**src/rtl/mxpl_pkg.sv**
```systemverilog
// Shared constants and state encoding for the 2x2 max-pooling sequencer.
package mxpl_pkg;

  localparam int DATAW_DEF = 20;
  localparam int ADDRW_DEF = 12;
  localparam int IMG_W_DEF = 64;
  localparam int POOL_W    = IMG_W_DEF / 2;
  localparam int CW        = $clog2(POOL_W);

  typedef logic [2:0] state_t;

  localparam state_t ST_IDLE = 3'd0;
  localparam state_t ST_RD   = 3'd1;
  localparam state_t ST_LAST = 3'd2;
  localparam state_t ST_WR   = 3'd3;
  localparam state_t ST_DONE = 3'd4;

endpackage

```
**src/rtl/mxpl_if.sv**
```systemverilog
// Control and memory-bus bundle between the pooling sequencer and its environment.
interface mxpl_if import mxpl_pkg::*; #(
  parameter int DATAW = DATAW_DEF,
  parameter int ADDRW = ADDRW_DEF
) ();

  logic                    start;
  logic                    busy;
  logic                    done;
  logic                    rd_en;
  logic        [ADDRW-1:0] rd_addr;
  logic signed [DATAW-1:0] rd_data;
  logic                    wr_en;
  logic        [ADDRW-1:0] wr_addr;
  logic signed [DATAW-1:0] wr_data;

  modport master (
    input  start, rd_data,
    output busy, done, rd_en, rd_addr, wr_en, wr_addr, wr_data
  );

  modport slave (
    output start, rd_data,
    input  busy, done, rd_en, rd_addr, wr_en, wr_addr, wr_data
  );

endinterface

```
**src/rtl/mxpl_acc.sv**
```systemverilog
// Signed running-maximum register: load takes din, en keeps the larger of din/acc.
module mxpl_acc import mxpl_pkg::*; #(
  parameter int DATAW = DATAW_DEF
) (
  input  logic                    clk,
  input  logic                    reset,
  input  logic                    load,
  input  logic                    en,
  input  logic signed [DATAW-1:0] din,
  output logic signed [DATAW-1:0] acc
);

  // Running maximum; a tie leaves the stored value untouched.
  always_ff @(posedge clk) begin
    if (!reset) begin
      acc <= {DATAW{1'b0}};
    end else if (load) begin
      acc <= din;
    end else if (en && (din > acc)) begin
      acc <= din;
    end else begin
      acc <= acc;
    end
  end

endmodule

```
**src/rtl/mxpl_ctrl.sv**
```systemverilog
// 2x2 stride-2 max-pooling sequencer: four reads per window, one pooled write.
// Build option MXPL_RELU_EN clamps negative pooled results to zero.
module mxpl_ctrl import mxpl_pkg::*; #(
  parameter int DATAW = DATAW_DEF,
  parameter int ADDRW = ADDRW_DEF,
  parameter int IMG_W = IMG_W_DEF
) (
  input  logic   clk,
  input  logic   reset,
  mxpl_if.master bus
);

  localparam int PW  = IMG_W / 2;
  localparam int CWL = $clog2(PW);
  localparam logic [CWL-1:0] PMAX = CWL'(PW - 1);

  state_t                  state_r, state_s;
  logic        [1:0]       k_r, k_s;
  logic        [CWL-1:0]   prow_r, prow_s, pcol_r, pcol_s;
  logic                    busy_r, busy_s, done_r, done_s;
  logic                    rd_en_r, rd_en_s, wr_en_r, wr_en_s;
  logic        [ADDRW-1:0] rd_addr_r, rd_addr_s, wr_addr_r, wr_addr_s;
  logic signed [DATAW-1:0] wr_hold_r, wr_val_s, acc_s;
  logic                    acc_load_s, acc_en_s;

  // Sample for read k arrives while the sequencer already sits at k+1 (or LAST).
  assign acc_load_s = (state_r == ST_RD) && (k_r == 2'd1);
  assign acc_en_s   = ((state_r == ST_RD) && (k_r != 2'd0)) || (state_r == ST_LAST);

  mxpl_acc #(.DATAW(DATAW)) u_acc (
    .clk   (clk),
    .reset (reset),
    .load  (acc_load_s),
    .en    (acc_en_s),
    .din   (bus.rd_data),
    .acc   (acc_s)
  );

`ifdef MXPL_RELU_EN
  assign wr_val_s = acc_s[DATAW-1] ? {DATAW{1'b0}} : acc_s;
`else
  assign wr_val_s = acc_s;
`endif

  // Next-state, counter and output decode.
  always_comb begin
    state_s   = state_r;
    k_s       = k_r;
    prow_s    = prow_r;
    pcol_s    = pcol_r;
    wr_addr_s = wr_addr_r;
    case (state_r)
      ST_IDLE: begin
        if (bus.start) begin
          state_s = ST_RD;
          k_s     = 2'd0;
        end else begin
          state_s = ST_IDLE;
        end
      end
      ST_RD: begin
        if (k_r == 2'd3) begin
          state_s = ST_LAST;
        end else begin
          k_s = k_r + 2'd1;
        end
      end
      ST_LAST: begin
        state_s   = ST_WR;
        wr_addr_s = ADDRW'({prow_r, pcol_r});
      end
      ST_WR: begin
        k_s    = 2'd0;
        pcol_s = pcol_r + CWL'(1);
        if (pcol_r == PMAX) begin
          prow_s = prow_r + CWL'(1);
        end else begin
          prow_s = prow_r;
        end
        if ((prow_r == PMAX) && (pcol_r == PMAX)) begin
          state_s = ST_DONE;
        end else begin
          state_s = ST_RD;
        end
      end
      ST_DONE: state_s = ST_IDLE;
      default: state_s = ST_IDLE;
    endcase

    rd_en_s = (state_s == ST_RD);
    wr_en_s = (state_s == ST_WR);
    done_s  = (state_s == ST_DONE);
    busy_s  = (state_s == ST_RD) || (state_s == ST_LAST) || (state_s == ST_WR);
    if (rd_en_s) begin
      rd_addr_s = ADDRW'({prow_s, k_s[1], pcol_s, k_s[0]});
    end else begin
      rd_addr_s = rd_addr_r;
    end
  end

  // State and registered outputs.
  always_ff @(posedge clk) begin
    if (!reset) begin
      state_r   <= ST_IDLE;
      k_r       <= 2'd0;
      prow_r    <= {CWL{1'b0}};
      pcol_r    <= {CWL{1'b0}};
      busy_r    <= 1'b0;
      done_r    <= 1'b0;
      rd_en_r   <= 1'b0;
      wr_en_r   <= 1'b0;
      rd_addr_r <= {ADDRW{1'b0}};
      wr_addr_r <= {ADDRW{1'b0}};
      wr_hold_r <= {DATAW{1'b0}};
    end else begin
      state_r   <= state_s;
      k_r       <= k_s;
      prow_r    <= prow_s;
      pcol_r    <= pcol_s;
      busy_r    <= busy_s;
      done_r    <= done_s;
      rd_en_r   <= rd_en_s;
      wr_en_r   <= wr_en_s;
      rd_addr_r <= rd_addr_s;
      wr_addr_r <= wr_addr_s;
      wr_hold_r <= wr_en_r ? wr_val_s : wr_hold_r;
    end
  end

  assign bus.busy    = busy_r;
  assign bus.done    = done_r;
  assign bus.rd_en   = rd_en_r;
  assign bus.rd_addr = rd_addr_r;
  assign bus.wr_en   = wr_en_r;
  assign bus.wr_addr = wr_addr_r;
  assign bus.wr_data = wr_en_r ? wr_val_s : wr_hold_r;

endmodule
```
**src/flat_wrapper.sv**
```systemverilog
// flat-port wrapper written by rule: the top's interface ports become plain ports
module mxpl_ctrl_flat import mxpl_pkg::*;
#(
  parameter int DATAW = DATAW_DEF,
  parameter int ADDRW = ADDRW_DEF,
  parameter int IMG_W = IMG_W_DEF
)
  (clk, reset, bus_start, bus_rd_data, bus_busy, bus_done, bus_rd_en, bus_rd_addr, bus_wr_en, bus_wr_addr, bus_wr_data);
  mxpl_if #(.DATAW(DATAW), .ADDRW(ADDRW)) bus_i ();
  input  logic clk;
  input  logic reset;
  input wire logic [$bits(bus_i.start)-1:0] bus_start;
  input wire logic [$bits(bus_i.rd_data)-1:0] bus_rd_data;
  output wire logic [$bits(bus_i.busy)-1:0] bus_busy;
  output wire logic [$bits(bus_i.done)-1:0] bus_done;
  output wire logic [$bits(bus_i.rd_en)-1:0] bus_rd_en;
  output wire logic [$bits(bus_i.rd_addr)-1:0] bus_rd_addr;
  output wire logic [$bits(bus_i.wr_en)-1:0] bus_wr_en;
  output wire logic [$bits(bus_i.wr_addr)-1:0] bus_wr_addr;
  output wire logic [$bits(bus_i.wr_data)-1:0] bus_wr_data;
  assign bus_i.start = bus_start;
  assign bus_i.rd_data = bus_rd_data;
  assign bus_busy = bus_i.busy;
  assign bus_done = bus_i.done;
  assign bus_rd_en = bus_i.rd_en;
  assign bus_rd_addr = bus_i.rd_addr;
  assign bus_wr_en = bus_i.wr_en;
  assign bus_wr_addr = bus_i.wr_addr;
  assign bus_wr_data = bus_i.wr_data;
  mxpl_ctrl #(.DATAW(DATAW), .ADDRW(ADDRW), .IMG_W(IMG_W)) u_core (.clk(clk), .reset(reset), .bus(bus_i));
endmodule
```
**config.mk**
```make
export PLATFORM = ihp-sg13g2
export DESIGN_NAME = mxpl_ctrl_flat
export DESIGN_NICKNAME = d
export VERILOG_FILES = /design/src/rtl/mxpl_pkg.sv /design/src/rtl/mxpl_if.sv /design/src/rtl/mxpl_acc.sv /design/src/rtl/mxpl_ctrl.sv /design/src/flat_wrapper.sv
export SDC_FILE = /design/constraint.sdc
export NUM_CORES = 1
export LEC_CHECK = 0
export BUFFER_PORTS_ARGS = -buffer_cell sg13g2_buf_4
export CAP_MARGIN = 20
export CORE_AREA = 18 18 143 146
export CTS_BUF_LIST = sg13g2_buf_4
export DETAILED_ROUTE_END_ITERATION = 8
export DIE_AREA = 0 0 161 164
export MAX_ROUTING_LAYER = Metal4
export PLACE_DENSITY = 0.72
export SYNTH_ARGS = -nofsm -noshare
export SYNTH_HDL_FRONTEND = slang
export SYNTH_SLANG_ARGS = --single-unit
```
**constraint.sdc**
```tcl
create_clock -name clk -period 4.45 [get_ports clk]
set_clock_uncertainty 0.2 [all_clocks]
set_input_delay 0.445 -clock clk [delete_from_list [all_inputs] [get_ports clk]]
set_output_delay 0.445 -clock clk [all_outputs]
set_load 0.03 [all_outputs]
```
==> results of run 1 <==
how the worst min path moves through the flow:
stage | endpoint | slack [ns] | cells past startpoint
3_5_place_dp | u_core.bus.done$_SDFF_PN0_ | 0.13 | 1
2_1_floorplan | u_core.bus.done$_SDFF_PN0_ | 0.10 | 1
4_1_cts | u_core.wr_hold_r[17]$_SDFF_PN0_ | 0.12 | 2
6_report | u_core.wr_hold_r[17]$_SDFF_PN0_ | 0.13 | 2
3_3_place_gp | u_core.bus.done$_SDFF_PN0_ | 0.12 | 1
5_1_grt | u_core.wr_hold_r[0]$_SDFF_PN0_ | 0.1 | 2
cell usage in the layout (no fill, tap or decap), types with 2 or more instances in the layout:
cell type / count
and2_1: 97
buf_4: 85
dfrbpq_1: 80
tiehi: 80
mux2_1: 62
nand2b_1: 23
buf_1: 22
nor2b_1: 14
o21ai_1: 13
nor2_1: 11
xor2_1: 10
xnor2_1: 9
nand2_1: 9
inv_1: 8
a221oi_1: 6
nor3_1: 6
a21oi_1: 6
nand4_1: 5
nand3_1: 5
and4_1: 4
nor4_1: 3
nor4_2: 2
tielo: 2
report_power, final:
| part | switching [uW] | total, uW | internal [uW] |
|---|---|---|---|
| clock | 153 | 292 | 139 |
| combinational | 43.2 | 82.8 | 39.6 |
| sequential | 4.78 | 985 | 980 |
critical path, delay by kind of cell (launching register included):
| kind | cells | cell delay [ns] |
|---|---|---|
| and+or+nand+nor | 4 | 0.55 |
| AOI/OAI and AO/OA | 1 | 0.60 |
| buffers and inverters | 1 | 0.33 |
| xor gates and xnor gates | 1 | 0.11 |
| muxes | 1 | 0.21 |
| DFF | 1 | 0.23 |
stage by stage:
stage          worst slack (ns)  util, %  total power, uW
3_5_place_dp               1.85     58.8             1080
6_report                   2.10     60.4             1360
2_1_floorplan              2.55        -             1050
5_1_grt                    1.94     60.4             1410
3_3_place_gp               1.87     58.8             1080
4_1_cts                    2.10     60.4             1370
state kept, by name (all words and copies together) (netlist names), 2 cells and up:
| name | flops |
|---|---|
| u_core.bus.wr_addr | 10 |
| u_core.pcol_r | 5 |
| u_core.bus.rd_addr | 12 |
| u_core.prow_r | 5 |
| u_core.u_acc.acc | 20 |
| u_core.k_r | 2 |
| u_core.wr_hold_r | 20 |
| u_core.state_r | 2 |
routing by layer:
layer | wire length, um | vias to the layer above
Metal5 | 0 | -
Metal3 | 5170 | 22
Metal1 | - | 1667
Metal4 | 113 | 0
Metal2 | 7240 | 1255
layout make-up:
class / instances / area, sq um
clock buffer: 17 / 247
fill: 809 / 6140
inverter: 8 / 43.5
multi-input combinational: 293 / 3410
sequential: 80 / 3920
tie: 82 / 595
timing repair buffer: 90 / 1150
cell families (layout without fill, tap and decap cells):
logic type | Yosys count | in the layout
AO/OA/AOI/OAI | 26 | 26
multiplexers | 62 | 62
other | 2 | 82
flip-flops | 80 | 80
AND/OR/NAND/NOR | 186 | 186
buffers and inverters | 30 | 115
XOR/XNOR | 19 | 19
==> results.toml, run 1 <==
[flow_run]
drv_cap = 0

[power_and_ir_drop]
peakVddDrop_mv = 2.35
p_leak_uw = 0.438
powerDensity_nw_per_um2 = 145

[hold_path]
min_from = "reset"
hp-class = "in2reg"

[global_routing]
grt_overflow_total = 0
grt_pass1_vias = 3250
grt_pass1_wl_um = 20500
use_metal4_pct = 0
antenna_found_initial = 0
metal3_usage_pct = 10.1
gr-usage-metal2_pct = 18.4
grtUsageTotal_pct = 9.59
grt_start_max_net_pins = 17
grt_busiest_layer = "Metal2"

[yosys]
ys_seq_area_share_pct = 51.6
syn_inst = 405
synth_seq_cells = 80
yosys.area_share.simple_pct = 22.9
synthTopCellsByCount = "97 x and2_1, 80 x dfrbpq_1, 62 x mux2_1"
synth.top_cell.area_share_pct = 51.6
syn_area_sq_um = 7590
yosysMostFrequentCell = "and2_1"
synth_comb_area_leader = "simple AND/OR/NAND/NOR gates"
ys_warn_count = 1
yosys-top-cells-area = "dfrbpq_1 52%, mux2_1 15%, and2_1 12%"
avgSynthCellArea_sq_um = 18.7
synthMuxAreaShare_pct = 14.8
synth-xor-area-share_pct = 3.63
synth_compound_area_share_pct = 3.59
yosysTopAreaCell = "dfrbpq_1"
yosysUniqueCellTypes = 32
synthFlopType = "dfrbpq_1"

[timing]
timing.fmax_mhz = 425
rsz0062_at_grt = "no"
whs_ns = 0.133
period_share_pct = 52.9
tns_ns = 0
tightestPinTransition_ns = 0.724
fin_crit_ns = 2.35
drv_fanout = 1
finalHoldViolCount = 0
relSlewSlack_pct = 71.1
setup_violations = 0
slew_viol_final = 0

[finish]
fin_nets = 595
postLayoutCellArea_sq_um = 9360
drive_gt1_share_pct = 15.8
instances_no_fill = 570
n_antenna_cell = 0
area_growth_pct = 23.4

[drt]
ant_nets = 0
first_pass_iters = 4
drc = 0
routed_wl_um = 12500
initialDrtViolationCount = 123
wl_per_cell_um = 22.0
vias_per_cell = 5.16
vias = 2944

[placed_design]
dp.final_hpwl_um = 10000
place_area_sq_um = 9120
place.gp.congestion = 0.593
port_buffers = 68
dp_cells = 553

[setup_path]
r2r_cells = 8
r2r_end = "u_core.u_acc.acc[18]$_SDFFE_PN0P_"
arrival_ns = 2.32
crit_type = "reg2reg"
startpoint = "u_core.u_acc.acc[11]$_SDFFE_PN0P_"
startpoint_type = "register"
required_ns = 4.42
endpoint = "u_core.u_acc.acc[18]$_SDFFE_PN0P_"
path_cells = "xnor2_1 -> nand4_1 -> nor4_2 -> and2_1 -> nor3_1 -> a221oi_1 -> buf_1 -> mux2_1"
r2r_start = "u_core.u_acc.acc[11]$_SDFFE_PN0P_"
crit_fanout = 8
reg2reg_slack_ns = 2.10
endpoint_kind = "register"
cpMaxStageDelayCell = "a221oi_1"
max_stage_delay_ns = 0.60

[clock_tree]
cts_max_level = 4
cts_setup_buffers = 0
cts_sinks = 80
cts_resized = 0
clkTransAtPathRegs_ns = 0.04
cts_made_buffers = 17
tritoncts = "done"
cts.path.max_buffers = 2
insertion_delay_ns = 0.29
hold_buffers = 0
clk_root_buffer_cell = "buf_4"

[die]
die_area_sq_um = 26400
num_tap_cells = 0
rows = 33
io_pins = 71
start_util_pct = 48.9
fp.coreArea_sq_um = 15500
die-height_um = 164
dieWidth_um = 161

[run_status]
outcome = "finished, violations left"
violations = "max-fanout violations"
Power figures use the tool's default switching activity.
==> run 2, diff against run 1 <==
Clock period 4.45 ns to 2.2 ns, I/O delays scaled along.
==> run 2 against run 1 <==
The run still ends with max-fanout violations unresolved; routed wire length grew 2.7%; global-route usage rose by 0.29 points; setup slack lost 1.9 ns; first-iteration DRC count is 57% higher; combinational power increased by 140%; largest cell class unchanged; highest routed layer unchanged.
==> results.toml, run 2 (synthesized netlist as in run 1, its figures left out) <==
[global_routing]
grt_pass1_vias = 3309
antenna_found_initial = 0
grt_pass1_wl_um = 21100
grt_overflow_total = 0
grtUsageTotal_pct = 9.87
grt_start_max_net_pins = 17

[clock_tree]
insertion_delay_ns = 0.29
cts_setup_buffers = 0
cts_sinks = 80
clkTransAtPathRegs_ns = 0.04
cts.path.max_buffers = 2
clk_root_buffer_cell = "buf_4"
tritoncts = "done"
cts_max_level = 4
cts_made_buffers = 17

[finish]
area_growth_pct = 28.7
final_common_cell = "and2_1"
layout_common_cells = "97 x and2_1, 85 x buf_4, 80 x dfrbpq_1, 80 x tiehi, 62 x mux2_1"
instances_no_fill = 596
fin_nets = 621
n_antenna_cell = 0
postLayoutCellArea_sq_um = 9760
drive_gt1_share_pct = 15.6

[power_and_ir_drop]
p_comb_share_pct = 7.0
switching_share_pct = 14.9
clkPwrFrac_pct = 21.4
finalPower_uw = 2780
seqPwrFrac_pct = 71.6
p_sw_uw = 415
intPower_uw = 2370
p_leak_uw = 0.420
peakVddDrop_mv = 4.49
powerDensity_nw_per_um2 = 285

[drt]
ant_nets = 0
first_pass_iters = 4
vias_per_cell = 5.20
routed_wl_um = 12900
initialDrtViolationCount = 193
vias = 3101
wl_per_cell_um = 21.6
drc = 0

[die]
die_area_sq_um = 26400
dieWidth_um = 161
die-height_um = 164
num_tap_cells = 0
io_pins = 71
rows = 33
start_util_pct = 48.9
fp.coreArea_sq_um = 15500

[placed_design]
port_buffers = 68
dp_cells = 558
place.gp.congestion = 0.586
place_area_sq_um = 9170
dp.final_hpwl_um = 10100

[setup_path]
r2r_end = "u_core.u_acc.acc[7]$_SDFFE_PN0P_"
r2r_start = "u_core.u_acc.acc[11]$_SDFFE_PN0P_"
reg2reg_slack_ns = 0.29
r2r_cells = 9
startpoint_type = "primary input"
arrival_ns = 2.00
crit_fanout = 8
required_ns = 2.17
crit_type = "in2reg"
endpoint_kind = "register"

[timing]
rsz0062_at_grt = "no"
tightestPinTransition_ns = 0.349
period_share_pct = 92.4
setup_violations = 0
drv_fanout = 1
fin_crit_ns = 2.03
timing.fmax_mhz = 492
whs_ns = 0.135
finalHoldViolCount = 0
tns_ns = 0
slew_viol_final = 0
relSlewSlack_pct = 86.1

[run_status]
outcome = "finished, violations left"
violations = "max-fanout violations"

[hold_path]
whs_path_depth = 1
whs_endpoint = "u_core.bus.done$_SDFF_PN0_"
min_from = "u_core.prow_r[4]$_SDFF_PN0_"
hp-class = "reg2reg"

[flow_run]
drv_cap = 0
run 2: per-layer routing:
layer,wire [um],global-route usage [%]
Metal2,7380,19.2
Metal3,5260,10.3
Metal4,219,0
Metal5,0,-
run 2: worst max-delay path, cell delays in order:
cell,delay [ns]
dlygate4sd3_1,0.36
buf_4,0.10
xnor2_1,0.09
nand4_1,0.15
nor4_2,0.21
and2_1,0.14
nor3_1,0.05
a221oi_1,0.26
buf_8,0.16
buf_2,0.11
mux2_1,0.17
run 2: worst max-delay path by stage:
stage | cells past startpoint | start | endpoint
global route | 11 | bus_rd_data[3] | u_core.u_acc.acc[7]$_SDFFE_PN0P_
global placement | 10 | bus_rd_data[11] | u_core.u_acc.acc[11]$_SDFFE_PN0P_
finish | 11 | bus_rd_data[11] | u_core.u_acc.acc[7]$_SDFFE_PN0P_
detailed placement | 10 | bus_rd_data[11] | u_core.u_acc.acc[8]$_SDFFE_PN0P_
CTS | 11 | bus_rd_data[3] | u_core.u_acc.acc[8]$_SDFFE_PN0P_
floorplan | 8 | bus_rd_data[11] | u_core.u_acc.acc[0]$_SDFFE_PN0P_
run 2: power groups by stage:
| stage | Sequential, uW | Combinational (uW) | Clock, uW |
|---|---|---|---|
| after floorplan | 2020 | 111 | 0 |
| after global placement | 2020 | 166 | 0 |
| after detailed placement | 2020 | 169 | 0 |
| after CTS | 1990 | 190 | 617 |
| after global routing | 1990 | 215 | 675 |
| final | 1990 | 195 | 594 |
run 2: what timing repair did:
action	CTS	global route
resized for setup	0	0
hold buffers	18	3
hold endpoints to repair	19	3
run 2: final cells by class:
cell class / count / area (sq um)
Multi-Input combinational cell: 293 / 3410
Sequential cell: 80 / 3920
Tie cell: 82 / 595
Timing Repair Buffer: 116 / 1550
Inverter: 8 / 43.5
Fill cell: 771 / 5740
Clock buffer: 17 / 247
run 2: stage by stage:
step	utilization (%)	setup slack, ns
after floorplan	-	0.525
after global placement	59.2	0.298
after detailed placement	59.2	0.264
after CTS	62.6	0.215
after global routing	63.0	0.105
final	63.0	0.168
==> run 3, diff against run 2 <==
Settings changed: RECOVER_POWER set to 25.
==> run 3 against run 2 <==
The flow still finishes with violations (max-fanout violations); combinational power barely moved; utilization fell by 1.2 points; hold slack improved by 0.00062 ns; first-iteration DRC count rose by 19%; non-clock buffer count did not move; critical path type unchanged; global-route usage did not move; clock power barely moved.
==> results.toml, run 3 (synthesized netlist as in run 1, its figures left out) <==
[run_status]
outcome = "finished, violations left"
violations = "max-fanout violations"

[power_and_ir_drop]
p_sw_uw = 414
clkPwrFrac_pct = 21.4
p_leak_uw = 0.425
powerDensity_nw_per_um2 = 290
seqPwrFrac_pct = 71.7
p_comb_share_pct = 6.9
switching_share_pct = 14.9
intPower_uw = 2360
peakVddDrop_mv = 4.49

[setup_path]
crit_family = "buffers and inverters"
path_cells = "dlygate4sd3_1 -> buf_4 -> xnor2_1 -> nand4_1 -> nor4_2 -> and2_1 -> nor3_1 -> a221oi_1 -> buf_8 -> buf_2 -> mux2_1"
endpoint_kind = "register"
crit_buf_inv = 4
cpMaxStageDelayCell = "dlygate4sd3_1"
crit_type = "in2reg"
crit_fanout = 8
reg2reg_slack_ns = 0.29
required_ns = 2.17
arrival_ns = 2.00
max_stage_delay_ns = 0.36
startpoint_type = "primary input"

[drt]
drc = 0
ant_nets = 0
initialDrtViolationCount = 229
vias = 3106
vias_per_cell = 5.21
first_pass_iters = 4
routed_wl_um = 12900
wl_per_cell_um = 21.7

[timing]
relSlewSlack_pct = 86.0
setup_violations = 0
fin_crit_ns = 2.03
drv_fanout = 1
slew_viol_final = 0
tns_ns = 0
tightestPinTransition_ns = 0.350
timing.fmax_mhz = 493
whs_ns = 0.136
rsz0062_at_grt = "no"
finalHoldViolCount = 0
worst_slack_ns = 0.170
period_share_pct = 92.3

[placed_design]
dp_cells = 558
dp.final_hpwl_um = 10100
port_buffers = 68
place_area_sq_um = 9170
place.gp.congestion = 0.586
dp_slack_ns = 0.264

[global_routing]
grt_start_max_net_pins = 17
grt_pass1_wl_um = 21100
grt_pass1_vias = 3309
antenna_found_initial = 0
grtUsageTotal_pct = 9.87
grt_overflow_total = 0

[finish]
drive_gt1_share_pct = 11.4
area_growth_pct = 26.3
instances_no_fill = 596
postLayoutCellArea_sq_um = 9580
n_antenna_cell = 0
layout_common_cells = "97 x and2_1, 80 x dfrbpq_1, 80 x tiehi"
final_common_cell = "and2_1"
fin_nets = 621

[die]
die-height_um = 164
dieWidth_um = 161
start_util_pct = 48.9
fp.coreArea_sq_um = 15500
rows = 33
num_tap_cells = 0
die_area_sq_um = 26400
io_pins = 71

[clock_tree]
clkTransAtPathRegs_ns = 0.04
cts_max_level = 4
cts_sinks = 80
cts_resized = 0
insertion_delay_ns = 0.29
clk_root_buffer_cell = "buf_4"
tritoncts = "done"
cts.path.max_buffers = 2
cts_made_buffers = 17

[flow_run]
drv_cap = 0

[hold_path]
hp-class = "reg2reg"
==> run 3: cell types whose count changed in the layout (fill, tap and decap cells not counted) <==
cell | before | now
buf_4 | 85 | 60
buf_1 | 24 | 49
==> run 3: power by group through the flow <==
stage / clock network (uW) / logic [uW] / registers, uW
final: 594 / 192 / 1990
after CTS: 617 / 190 / 1990
after detailed placement: 0 / 169 / 2020
after floorplan: 0 / 111 / 2020
after global placement: 0 / 166 / 2020
after global routing: 675 / 212 / 1990
==> run 3: worst paths after layout <==
path / start / endpoint / depth (start not counted)
max: bus_rd_data[11] / u_core.u_acc.acc[7]$_SDFFE_PN0P_ / 11
min: u_core.prow_r[4]$_SDFF_PN0_ / u_core.bus.done$_SDFF_PN0_ / 1
max reg2reg: u_core.u_acc.acc[11]$_SDFFE_PN0P_ / u_core.u_acc.acc[7]$_SDFFE_PN0P_ / 9
min reg2reg: u_core.prow_r[4]$_SDFF_PN0_ / u_core.bus.done$_SDFF_PN0_ / 1
==> run 3: routing by layer <==
metal	track usage [%]	up-vias	share of wire [%]	wire, um
Metal5	-	-	0	0
Metal4	0	0	1.7	220
Metal3	10.3	50	41	5320
Metal2	19.2	1341	57	7370
Metal1	-	1715	-	-
==> run 3: layout make-up <==
class | instances | area, sq um
Multi-Input combinational cell | 293 | 3410
Inverter | 8 | 43.5
Fill cell | 787 | 5930
Clock buffer | 17 | 247
Sequential cell | 80 | 3920
Timing Repair Buffer | 116 | 1360
Tie cell | 82 | 595
==> run 3: stage by stage <==
stage                     power (uW)  util, %
after floorplan                 2130        -
after global placement          2180     59.2
after detailed placement        2190     59.2
after CTS                       2800     62.6
after global routing            2880     61.8
final                           2780     61.8
==> run 3: what timing repair did <==
action	4_1_cts	5_1_grt
hold endpoints to repair	19	3
hold buffers	18	3
setup buffers	0	0
setup endpoints to repair	0	0
